### config.mk
export PLATFORM = ihp-sg13g2
export DESIGN_NAME = prbs_pattern_gen
export DESIGN_NICKNAME = d
export VERILOG_FILES = /design/src/rtl/prbs_pkg.sv /design/src/rtl/prbs_lfsr_par.sv /design/src/rtl/prbs_pattern_gen.sv
export SDC_FILE = /design/constraint.sdc
export NUM_CORES = 1
export LEC_CHECK = 0
export BUFFER_PORTS_ARGS = -buffer_cell sg13g2_buf_4
export CAP_MARGIN = 30
export CORE_MARGIN = 20
export CORE_UTILIZATION = 31
export CTS_CLUSTER_SIZE = 7
export DETAILED_ROUTE_END_ITERATION = 10
export SYNTH_ARGS = -nofsm -noshare
export SYNTH_HDL_FRONTEND = slang
export SYNTH_SLANG_ARGS = --single-unit
export TNS_END_PERCENT = 100
### constraint.sdc
create_clock -name clk -period 2.7 [get_ports clk]
set_input_delay 0.27 -clock clk [delete_from_list [all_inputs] [get_ports clk]]
set_output_delay 0.27 -clock clk [all_outputs]
set_load 0.005 [all_outputs]
### src/rtl/prbs_pkg.sv
// Shared types and helpers for the pattern/PRBS stimulus generator.
// Holds the FSM state encoding, the LFSR tap lookup and the order legality check.
package prbs_pkg;

   typedef enum logic [1:0] {IDLE, READY, REPEAT, SCRAMBLE} prbs_state_e;

   // Second feedback tap (1-based) for each supported LFSR order; 0 marks an illegal order.
   function automatic int prbs_tap(input int order);
      case (order)
         7:       return 6;
         15:      return 14;
         23:      return 18;
         31:      return 28;
         default: return 0;
      endcase
   endfunction

   function automatic bit prbs_order_ok(input int order);
      return prbs_tap(order) != 0;
   endfunction

endpackage

### src/rtl/prbs_lfsr_par.sv
// Unrolled Fibonacci LFSR: advances STEP_W steps in one cycle and returns the
// produced bits LSB first. Purely combinational; the state register lives in the parent.
module prbs_lfsr_par
   import prbs_pkg::*;
#(
   parameter int ORDER  = 15,
   parameter int STEP_W = 8
) (
   input  logic [ORDER-1:0]  state_i,
   output logic [ORDER-1:0]  state_o,
   output logic [STEP_W-1:0] word_o
);

   localparam int TAP = prbs_tap(ORDER);

   logic [ORDER-1:0] s;
   logic             fb;

   always_comb begin
      s      = state_i;
      fb     = 1'b0;
      word_o = '0;
      for (int i = 0; i < STEP_W; i++) begin
         fb        = s[ORDER-1] ^ s[TAP-1];
         word_o[i] = fb;
         s         = {s[ORDER-2:0], fb};
      end
      state_o = s;
   end

endmodule

### src/rtl/prbs_pattern_gen.sv
// Captures a PAT_DEPTH-word pattern, replays it n times verbatim (flagging the last
// word), then streams it XORed with a PRBS until aborted. All outputs are registered.
module prbs_pattern_gen
   import prbs_pkg::*;
#(
   parameter int DATA_W     = 8,
   parameter int PAT_DEPTH  = 4,
   parameter int CNT_W      = 3,
   parameter int PRBS_ORDER = 15
) (
   input  logic              clk,
   input  logic              rst,
   input  logic              load_valid,
   input  logic [DATA_W-1:0] load_data,
   input  logic              start,
   input  logic [CNT_W-1:0]  n,
   input  logic              abort,
   output logic              out_valid,
   output logic [DATA_W-1:0] data_random,
   output logic              data_flag,
   output logic              busy
);

   localparam int              IDX_W    = $clog2(PAT_DEPTH);
   localparam logic [IDX_W-1:0] LAST_IDX = IDX_W'(PAT_DEPTH - 1);

   if (!prbs_order_ok(PRBS_ORDER)) begin : g_bad_order
      $error("prbs_pattern_gen: PRBS_ORDER must be 7, 15, 23 or 31");
   end

   prbs_state_e           state_q;
   logic [DATA_W-1:0]     pat_q [PAT_DEPTH];
   logic [IDX_W-1:0]      idx_q;
   logic [CNT_W-1:0]      rep_q, n_q;
   logic [PRBS_ORDER-1:0] lfsr_q;
   logic                  out_valid_q, flag_q;
   logic [DATA_W-1:0]     data_q;

   logic [IDX_W-1:0]      cur_idx, idx_d;
   logic [CNT_W-1:0]      cur_rep, cur_n, rep_d;
   logic [PRBS_ORDER-1:0] cur_lfsr, lfsr_nxt;
   logic [DATA_W-1:0]     prbs_word, data_d;
   logic                  emit_rep, emit_scr, last_word, last_rep;

   // On the start cycle the first word is produced from freshly cleared counters and
   // a reseeded LFSR, so these "current" values stand in for the registers.
   always_comb begin
      cur_idx  = idx_q;
      cur_rep  = rep_q;
      cur_n    = n_q;
      cur_lfsr = lfsr_q;
      emit_rep = 1'b0;
      emit_scr = 1'b0;
      case (state_q)
         READY: if (start) begin
            cur_idx  = '0;
            cur_rep  = '0;
            cur_n    = n;
            cur_lfsr = '1;
            emit_rep = (n != '0);
            emit_scr = (n == '0);
         end
         REPEAT:   emit_rep = !abort;
         SCRAMBLE: emit_scr = !abort;
         default: ;
      endcase
      last_word = (cur_idx == LAST_IDX);
      last_rep  = (cur_rep == cur_n - CNT_W'(1));
      idx_d     = last_word ? '0 : cur_idx + IDX_W'(1);
      rep_d     = (emit_rep && last_word) ? cur_rep + CNT_W'(1) : cur_rep;
      data_d    = '0;
      if (emit_rep)      data_d = pat_q[cur_idx];
      else if (emit_scr) data_d = pat_q[cur_idx] ^ prbs_word;
   end

   prbs_lfsr_par #(
      .ORDER  (PRBS_ORDER),
      .STEP_W (DATA_W)
   ) u_lfsr (
      .state_i (cur_lfsr),
      .state_o (lfsr_nxt),
      .word_o  (prbs_word)
   );

   always_ff @(posedge clk) begin
      if (rst) begin
         state_q     <= IDLE;
         for (int i = 0; i < PAT_DEPTH; i++) pat_q[i] <= '0;
         idx_q       <= '0;
         rep_q       <= '0;
         n_q         <= '0;
         lfsr_q      <= '1;
         out_valid_q <= 1'b0;
         flag_q      <= 1'b0;
         data_q      <= '0;
      end else begin
         out_valid_q <= emit_rep || emit_scr;
         flag_q      <= emit_rep && last_word && last_rep;
         data_q      <= data_d;
         case (state_q)
            IDLE: if (load_valid) begin
               pat_q[idx_q] <= load_data;
               idx_q        <= (idx_q == LAST_IDX) ? '0 : idx_q + IDX_W'(1);
               if (idx_q == LAST_IDX) state_q <= READY;
            end
            READY: if (start) begin
               n_q     <= n;
               state_q <= (n != '0) ? REPEAT : SCRAMBLE;
            end
            REPEAT, SCRAMBLE: if (abort) state_q <= READY;
            default: state_q <= IDLE;
         endcase
         if (emit_rep || emit_scr) begin
            idx_q  <= idx_d;
            rep_q  <= rep_d;
            lfsr_q <= emit_scr ? lfsr_nxt : cur_lfsr;
            if (emit_rep && last_word && last_rep) state_q <= SCRAMBLE;
         end
      end
   end

   assign out_valid   = out_valid_q;
   assign data_random = data_q;
   assign data_flag   = flag_q;
   assign busy        = (state_q == REPEAT) || (state_q == SCRAMBLE);

endmodule

==> key figures, run 1 <==
Clock network
  – Clk Latency, worst-skew pair: 0.30 ns
  – Root buffer selected by CTS: buf_8
  – TritonCTS clock tree: done
  – Postcts setup bufs: 0
  – Number of cells upsized or downsized after cts: 0
  – Worst-path clk slew: 0.03 ns
  – Num Clock Sinks: 66
  – Hold Buf Count CTS: 0
  – # H-tree levels: 4
  – Total CTS buffers: 17
  – Max Buffers Root-to-Sink: 2

Die
  – Chip width: 183 µm
  – Site Rows: 37
  – Tapcell count: 0
  – Die ar.: 33,500 µm²
  – Top Ports: 27
  – Core box area: 19,900 µm²
  – Chip Height: 183 µm
  – Initial Utilization: 31.7%

Flow run
  – Max Cap Viol: 0

Placement
  – Count of buffers from port buffering: 26
  – RePlAce Congestion: 0.470
  – Pre-CTS setup slack: 1.22 ns
  – Hpwl dp: 8.44 mm
  – Placed inst area: 7120 µm²

Timing
  – Max Slew Vio Count: 0
  – Final Cycle Share: 55.1%
  – Minimum clock period after layout: 1.49 ns
  – Max_slew headroom: 80.8%
  – Setup_tns: 0 ns
  – Pins over their fanout limit: 1
  – Final setup margin: 1.21 ns
  – Worst-margin pin slew: 0.481 ns
  – Final Skew: 0.0100 ns
  – RSZ-0062 raised after global routing: false
  – Final hold viol count: 0
  – Fmax: 672 MHz
  – Final setup vio count: 0

Worst setup path
  – WP data required: 2.88 ns
  – Crit path launch: idx_q[0]
  – Reg-to-reg startpoint: idx_q[0]
  – Crit-path cells: buf_1 > buf_1 > buf_1 > buf_1 > mux2_1 > a221oi_1 > mux2_1
  – CP arrival: 1.67 ns
  – Endpoint of the worst-slack reg-to-reg timing path: data_random[4]
  – Max incr delay on CP: 0.21 ns
  – Top cell by count, worst path: buf_1
  – Worst Setup Start Kind: flop
  – Critical path's slowest cell: dfrbpq_1
  – Max Fanout on Critical Path: 8
  – Setup CP Type: reg -> reg
  – FF-to-FF path depth: 7
  – FF-to-FF setup slack: 1.21 ns
  – CP Capture Type: flop

Route
  – DR iter-0 viols: 93
  – DR vias/cell: 5.50
  – Routed Antenna Nets: 0
  – Via Count: 2,713
  – Residual DRC: 0
  – Pre-Repair DR Iteration Count: 4
  – WL Metal4: 152 µm
  – Routed length per instance: 22.4 µm
  – Routed wire length: 11.0 mm
  – Metal2 Wirelength: 5.96 mm
  – Metal3 routed WL: 4.93 mm

Yosys
  – Post-synthesis cell area: 6330 µm²
  – Yosys top cell area share: 51.1%
  – Unique masters post-synth: 29
  – Post-Syn Instances: 368
  – Count leader, synth: dfrbpq_1
  – Cell taking the most area after synthesis: dfrbpq_1
  – #FFs+latches synth: 66
  – Top cells by area, synth: dfrbpq_1 (51%), mux2_1 (9.2%), o21ai_1 (5.3%)
  – Syn Area/Cell: 17.2 µm²
  – Primary FF master, synth: dfrbpq_1
  – Sequential element share of the synthesized area: 51.1%
  – Yosys warns: 1
  – Top cell types by occurrence after synthesis: dfrbpq_1 (66), o21ai_1 (37), mux2_1 (32)

Global routing
  – Gr usage total: 4.75%
  – Antenna violations before repair: 0
  – Global-route wire length before repair: 17.7 mm
  – Vias in the first global route: 2,828
  – Largest net degree at the start of global routing: 17
  – Total congestion overflow: 0

Layout
  – Share of cells above drive strength 1: 9.33%
  – Post-layout util: 39.8%
  – Fin area: 7940 µm²
  – Antenna cells: 0
  – Synthesis-to-layout area growth: 25.5%
  – Nets: 497

Pwr
  – Leakage power: 796 nW
  – Power per cell area: 342 nW/µm²
  – Final Power: 2.72 mW
  – VDD IR-drop max: 2.93 mV

Hold path
  – Hold Path Sink: n_q[0]
  – Hold Path Class: in -> reg
  – Hold Crit Depth: 2
  – Worst hold start: rst

Outcome
  – Status: complete, but fails checks
  – Failing checks: max-fanout violations
==> logic make-up (layout without fill, tap and decap cells) <==
logic type,Yosys count,in the layout,synth area share [%]
compound gates,82,82,12.9
other cells,1,66,0.115
buf+inv,42,102,5.62
mux,32,32,9.17
flops,66,66,51.1
xor+xnor,14,14,3.21
simple gates,131,131,17.9
==> layer usage <==
metal   share of wire (%)  GRT usage (%)  vias to the layer above
Metal3                 45           7.67                       41
Metal1                  -              -                     1474
Metal2                 54           11.8                     1198
Metal5                  0              0                        -
Metal4                1.4              0                        0
==> final cells by class <==
type                            instances  area (µm²)
Tie cell                               66         479
Multi-Input combinational cell        259        2730
Clock inverter                         14        76.2
Clock buffer                           17         749
Sequential cell                        66        3230
Timing Repair Buffer                   53         573
Inverter                               18        98.0
Fill cell                            1232       12000
==> cells in the final DEF (no fill, tap or decap), types with 9 or more instances in the layout <==
cell	netlist	routed
a21oi_1	23	23
a22oi_1	10	10
buf_1	9	27
buf_16	0	16
buf_4	5	26
dfrbpq_1	66	66
inv_1	18	32
mux2_1	32	32
nand2_1	27	27
nand2b_1	24	24
nand3_1	9	9
nor2_1	27	27
nor2b_1	19	19
o21ai_1	37	37
tiehi	1	66
xnor2_1	10	10
==> worst max-delay path: cells and delay by family, from the launching register on <==
kind / cells / cell delay [ns]
muxes: 2 / 0.38
AOI/OAI and AO/OA: 1 / 0.19
buffers and inverters: 4 / 0.59
DFF: 1 / 0.21
==> sequential cells by signal, indices dropped and copies added, names as in the netlist <==
name,flops
data_flag,1
data_random,8
idx_q,2
lfsr_q,15
n_q,3
pat_q,32
rep_q,3
state_q,2
==> power breakdown <==
| part | switching [mW] | internal (mW) |
|---|---|---|
| Combinational | 0.0628 | 0.0543 |
| Sequential | 0.0104 | 1.32 |
| Clock | 0.368 | 0.901 |
==> worst max path at each step <==
stage	end	slack [ns]	cells past startpoint
after detailed placement	data_random[1]	1.22	7
final	data_random[4]	1.21	7
after global routing	data_random[4]	1.11	7
after floorplan	data_random[1]	1.62	7
after global placement	data_random[1]	1.23	7
after CTS	data_random[4]	1.21	7
==> metrics by stage <==
| step | hold slack (ns) | std cells |
|---|---|---|
| finish | 0.136 | 493 |
| global route | 0.102 | 493 |
| floorplan | 0.286 | 433 |
| CTS | 0.121 | 493 |
| detailed placement | 0.312 | 462 |
| global placement | 0.298 | 462 |
(Power assumes the default switching activity.)
==> run 2, diff against run 1 <==
--- a/config.mk
+++ b/config.mk
@@ -5,6 +5,7 @@
 export SDC_FILE = /design/constraint.sdc
 export NUM_CORES = 1
 export LEC_CHECK = 0
+export ABC_AREA = 1
 export BUFFER_PORTS_ARGS = -buffer_cell sg13g2_buf_4
 export CAP_MARGIN = 30
 export CORE_MARGIN = 20
==> constraint.sdc (replaced) <==
create_clock -name clk -period 1.5 [get_ports clk]
set_input_delay 0.15 -clock clk [delete_from_list [all_inputs] [get_ports clk]]
set_output_delay 0.15 -clock clk [all_outputs]
set_load 0.005 [all_outputs]
==> key figures, run 2 <==
Clock network
  – Total CTS buffers: 17
  – Max Buffers Root-to-Sink: 2
  – Worst-path clk slew: 0.03 ns
  – Root buffer selected by CTS: buf_8
  – # H-tree levels: 4
  – Clk Latency, worst-skew pair: 0.30 ns
  – TritonCTS clock tree: done
  – Num Clock Sinks: 66

Worst setup path
  – Worst setup path end: data_random[0]
  – Crit path launch: state_q[1]
  – Crit-path cells: inv_2 > nor2b_2 > nor2_2 > buf_1 > nand2b_1 > nand3_1 > nand2_1 > nand2_1 > nand2_1 > nor2_1
  – Critical path's slowest cell: dfrbpq_1
  – CP Capture Type: flop
  – WP data required: 1.66 ns
  – FF-to-FF setup slack: 0.18 ns
  – Reg-to-reg startpoint: state_q[1]
  – Setup CP Type: reg -> reg
  – Endpoint of the worst-slack reg-to-reg timing path: data_random[0]
  – Top cell by count, worst path: nand2_1
  – Worst Setup Start Kind: flop
  – Max Fanout on Critical Path: 7
  – FF-to-FF path depth: 10
  – Max incr delay on CP: 0.24 ns
  – CP arrival: 1.48 ns

Yosys
  – Yosys warns: 1
  – Top cell types by occurrence after synthesis: nand2_1 (108), dfrbpq_1 (66), o21ai_1 (56)
  – Cell taking the most area after synthesis: dfrbpq_1
  – Post-synthesis cell area: 6140 µm²
  – #FFs+latches synth: 66
  – Unique masters post-synth: 25
  – Count leader, synth: nand2_1
  – Yosys top cell area share: 52.7%
  – Primary FF master, synth: dfrbpq_1
  – Sequential element share of the synthesized area: 52.7%
  – Syn Area/Cell: 14.5 µm²
  – Post-Syn Instances: 424
  – Top cells by area, synth: dfrbpq_1 (53%), nand2_1 (13%), o21ai_1 (8.3%)

Global routing
  – Global-route wire length before repair: 18.6 mm
  – Antenna violations before repair: 0
  – Vias in the first global route: 2,968
  – Total congestion overflow: 0
  – Largest net degree at the start of global routing: 17
  – Gr usage total: 5.02%

Die
  – Tapcell count: 0
  – Chip Height: 181 µm
  – Die ar.: 32,600 µm²
  – Site Rows: 36
  – Core box area: 19,100 µm²
  – Chip width: 181 µm
  – Initial Utilization: 32.2%
  – Top Ports: 27

Pwr
  – Sw Share: 17.5%
  – Combinational group share of total power: 6.3%
  – Power per cell area: 648 nW/µm²
  – Leakage power: 741 nW
  – Internal: 4.17 mW
  – Final Power: 5.06 mW
  – P_sw: 0.887 mW
  – Reg power frac: 48.5%
  – Clock power share: 45.2%
  – VDD IR-drop max: 14.6 mV

Layout
  – Area of the multi-input gates: 2540 µm²
  – Most common cell after layout, fill and taps aside: nand2_1
  – Nets: 557
  – Biggest register: pat_q
  – Antenna cells: 0
  – Synthesis-to-layout area growth: 27.2%
  – Share of cells above drive strength 1: 10.7%
  – Sequential cell area: 3230 µm²
  – FILL cells: 1,220
  – Max FFs per register: 32
  – Commonest cells after routing, fill and taps aside: nand2_1 (108), dfrbpq_1 (66), tiehi (66), o21ai_1 (56), inv_1 (52)
  – Fin area: 7810 µm²

Timing
  – Max Slew Vio Count: 0
  – Hold_ws: 0.0755 ns
  – Max_slew headroom: 84.4%
  – Setup_tns: 0 ns
  – Final Skew: 0.00826 ns
  – RSZ-0062 raised after global routing: false
  – Pins over their fanout limit: 1
  – Fmax: 758 MHz
  – Final Cycle Share: 88.0%
  – Minimum clock period after layout: 1.32 ns
  – Final setup vio count: 0
  – Worst-margin pin slew: 0.391 ns
  – Final hold viol count: 0
  – Final setup margin: 0.180 ns

Placement
  – RePlAce Congestion: 0.488
  – Pre-CTS setup slack: 0.123 ns
  – Hpwl dp: 8.75 mm
  – Count of buffers from port buffering: 26
  – Placed inst area: 6980 µm²

Hold path
  – Hold Path Class: in -> reg

Route
  – DR vias/cell: 5.21
  – Metal3 routed WL: 4.96 mm
  – Pre-Repair DR Iteration Count: 4
  – Routed wire length: 11.5 mm
  – DR iter-0 viols: 152
  – Residual DRC: 0
  – Via Count: 2,882
  – Metal2 Wirelength: 6.25 mm
  – Routed length per instance: 20.8 µm
  – Routed Antenna Nets: 0
  – WL Metal4: 302 µm

Outcome
  – Failing checks: max-fanout violations
  – Status: complete, but fails checks

Flow run
  – Max Cap Viol: 0
-- run 2: how the worst min path moves through the flow --
stage | start | endpoint | slack (ns) | cells after the start
2_1_floorplan | pat_q[0][0] | pat_q[0][0] | 0.27 | 2
3_3_place_gp | pat_q[0][5] | pat_q[0][5] | 0.27 | 2
3_5_place_dp | pat_q[0][1] | pat_q[0][1] | 0.28 | 2
4_1_cts | n[2] | n_q[2] | 0.07 | 3
5_1_grt | n[2] | n_q[2] | 0.08 | 3
6_report | n[2] | n_q[2] | 0.08 | 3
-- run 2: timing repair --
item	in CTS	in global routing
endpoints found under the setup margin	0	3
endpoints found under the hold margin	0	0
hold buffers	0	0
setup buffers	0	0
gates resized for setup	0	2
-- run 2: critical path, delay by kind of cell (launching register included) --
family	cells	cell delay (ns)
buffers and inverters	2	0.23
flip-flops	1	0.24
AND/OR/NAND/NOR	8	0.73
-- run 2: cell type report --
class | instances | area share [%]
sequential | 66 | 41.4
timing repair buffer | 42 | 6.37
multi-input combinational | 307 | 32.5
clock inverter | 14 | 0.976
inverter | 41 | 3.02
clock buffer | 17 | 9.60
tie | 66 | 6.14
-- run 2: power by group through the flow --
stage,registers [mW],logic [mW],clock network (mW)
global placement,2.47,0.314,0
global route,2.46,0.366,2.40
floorplan,2.47,0.204,0
finish,2.45,0.319,2.29
detailed placement,2.47,0.321,0
CTS,2.46,0.322,2.32
-- run 2: per-layer routing --
metal   share of wire, %  GRT usage [%]  up-vias
Metal1                 -              -     1581
Metal2                54           12.9     1249
Metal3                43           7.76       52
Metal4               2.6              0        0
Metal5                 0              0        -
-- run 2: cell families after synthesis --
group | after synthesis | share of synthesized area, %
simple gates | 231 | 29.9
flops | 66 | 52.7
other cells | 1 | 0.118
buf+inv | 50 | 5.85
compound gates | 75 | 11.2
xor+xnor | 1 | 0.237
-- run 2: through the flow --
stage / instances / util [%]
CTS: 553 / 40.9
detailed placement: 522 / 36.6
finish: 553 / 40.9
global route: 553 / 40.9
floorplan: 489 / -
global placement: 522 / 36.6
==> run 3, diff against run 2 <==
--- a/config.mk
+++ b/config.mk
@@ -5,13 +5,15 @@
 export SDC_FILE = /design/constraint.sdc
 export NUM_CORES = 1
 export LEC_CHECK = 0
-export ABC_AREA = 1
 export BUFFER_PORTS_ARGS = -buffer_cell sg13g2_buf_4
 export CAP_MARGIN = 30
+export CELL_PAD_IN_SITES_DETAIL_PLACEMENT = 1
+export CELL_PAD_IN_SITES_GLOBAL_PLACEMENT = 2
 export CORE_MARGIN = 20
 export CORE_UTILIZATION = 31
 export CTS_CLUSTER_SIZE = 7
 export DETAILED_ROUTE_END_ITERATION = 10
+export PLACE_DENSITY_LB_ADDON = 0.1
 export SYNTH_ARGS = -nofsm -noshare
 export SYNTH_HDL_FRONTEND = slang
 export SYNTH_SLANG_ARGS = --single-unit
==> key figures, run 3 (same netlist as run 1, synthesis figures left out) <==
Timing
  – Final Cycle Share: 87.9%
  – RSZ-0062 raised after global routing: false
  – Fmax: 758 MHz
  – Max Slew Vio Count: 0
  – Pins over their fanout limit: 1
  – Final Skew: 0.00575 ns
  – Setup_tns: 0 ns
  – Final hold viol count: 0
  – Worst-margin pin slew: 0.507 ns
  – Minimum clock period after layout: 1.32 ns
  – Final setup vio count: 0
  – Max_slew headroom: 79.8%

Pwr
  – Leakage power: 743 nW
  – Internal: 4.10 mW
  – Reg power frac: 48.5%
  – Power per cell area: 613 nW/µm²
  – P_sw: 0.840 mW
  – Combinational group share of total power: 4.5%
  – Sw Share: 17.0%
  – Clock power share: 47.0%
  – VDD IR-drop max: 6.88 mV

Worst setup path
  – FF-to-FF setup slack: 0.18 ns
  – Max Fanout on Critical Path: 8
  – CP arrival: 1.50 ns
  – Max incr delay on CP: 0.21 ns
  – Reg-to-reg startpoint: state_q[1]
  – Crit path launch: state_q[1]
  – Crit-path cells: buf_1 > nor2b_1 > nand2_2 > buf_1 > nand2_1 > o21ai_1 > nand2b_1
  – WP data required: 1.68 ns
  – Top cell by count, worst path: buf_1
  – Worst Setup Start Kind: flop
  – Setup CP Type: reg -> reg
  – CP Capture Type: flop
  – Critical path's slowest cell: nor2b_1

Layout
  – Biggest register: pat_q
  – Commonest cells after routing, fill and taps aside: dfrbpq_1 (66), tiehi (66), buf_1 (40), o21ai_1 (37)
  – Share of cells above drive strength 1: 9.65%
  – Max FFs per register: 32
  – Antenna cells: 0
  – Fin area: 8070 µm²
  – Post-layout util: 40.4%
  – Synthesis-to-layout area growth: 27.4%
  – Nets: 512

Route
  – DR vias/cell: 5.39
  – Metal3 routed WL: 5.31 mm
  – Via Count: 2,737
  – Routed Antenna Nets: 0
  – Routed length per instance: 24.8 µm
  – Metal2 Wirelength: 7.24 mm
  – Residual DRC: 0
  – Routed wire length: 12.6 mm
  – DR iter-0 viols: 99
  – Pre-Repair DR Iteration Count: 4
  – WL Metal4: 40 µm

Placement
  – Count of buffers from port buffering: 26
  – RePlAce Congestion: 0.469
  – Placed inst area: 7200 µm²
  – Hpwl dp: 9.33 mm

Clock network
  – Worst-path clk slew: 0.03 ns
  – TritonCTS clock tree: done
  – Hold Buf Count CTS: 0
  – Clk Latency, worst-skew pair: 0.30 ns
  – # H-tree levels: 4
  – Num Clock Sinks: 66
  – Max Buffers Root-to-Sink: 2
  – Root buffer selected by CTS: buf_8
  – Total CTS buffers: 17

Flow run
  – Max Cap Viol: 0

Die
  – Top Ports: 27
  – Initial Utilization: 31.7%
  – Chip width: 183 µm
  – Site Rows: 37
  – Core box area: 19,900 µm²
  – Die ar.: 33,500 µm²
  – Chip Height: 183 µm
  – Tapcell count: 0

Hold path
  – Hold Path Class: in -> reg
  – Worst hold start: n[0]

Outcome
  – Status: complete, but fails checks
  – Failing checks: max-fanout violations

Global routing
  – Largest net degree at the start of global routing: 17
  – Antenna violations before repair: 0
  – Gr usage total: 5.44%
  – Total congestion overflow: 0
  – Vias in the first global route: 2,963
  – Global-route wire length before repair: 20.3 mm
## run 3: path summary, 6_finish.rpt
kind              cells after the start         to
hold reg to reg                       2     n_q[2]
setup / recovery                      7  lfsr_q[8]
hold / removal                        3     n_q[0]
setup reg to reg                      7  lfsr_q[8]
## run 3: worst max-delay path: cells and delay by family, from the launching register on
kind | cells | cell delay [ns]
buffers and inverters | 2 | 0.31
flip-flops | 1 | 0.18
AND/OR/NAND/NOR | 4 | 0.60
AO/OA/AOI/OAI | 1 | 0.10
## run 3: through the flow
stage	cells	power [mW]	setup WS (ns)	hold WS, ns
5_1_grt	508	5.11	0.0277	0.0120
3_3_place_gp	473	2.64	0.134	0.302
3_5_place_dp	473	2.64	0.0979	0.309
2_1_floorplan	433	2.57	0.418	0.246
6_report	508	4.94	0.181	0.0317
4_1_cts	504	5.00	0.0941	0.00987
## run 3: layout make-up
type                            count  area [µm²]
Multi-Input combinational cell    259        2740
Clock inverter                     14        76.2
Clock buffer                       17         749
Sequential cell                    66        3230
Tie cell                           66         479
Fill cell                        1399       11900
Inverter                           18        98.0
Timing Repair Buffer               68         691
## run 3: per-layer routing
layer   track usage [%]  up-vias  part of all wire, %
Metal1                -     1504                    -
Metal2             14.3     1217                   58
Metal3             8.19       16                   42
Metal4                0        0                 0.32
Metal5                0        -                    0
## run 3: power by group through the flow
stage | clock network [mW] | registers [mW] | logic [mW]
after detailed placement | 0 | 2.42 | 0.220
after floorplan | 0 | 2.41 | 0.160
after global routing | 2.46 | 2.40 | 0.249
after CTS | 2.38 | 2.40 | 0.222
final | 2.32 | 2.40 | 0.221
after global placement | 0 | 2.42 | 0.219
## run 3: repair_timing
action / CTS / global route
setup endpoints to repair: 0 / 10
setup buffers: 0 / 4
gates resized for setup: 0 / 1
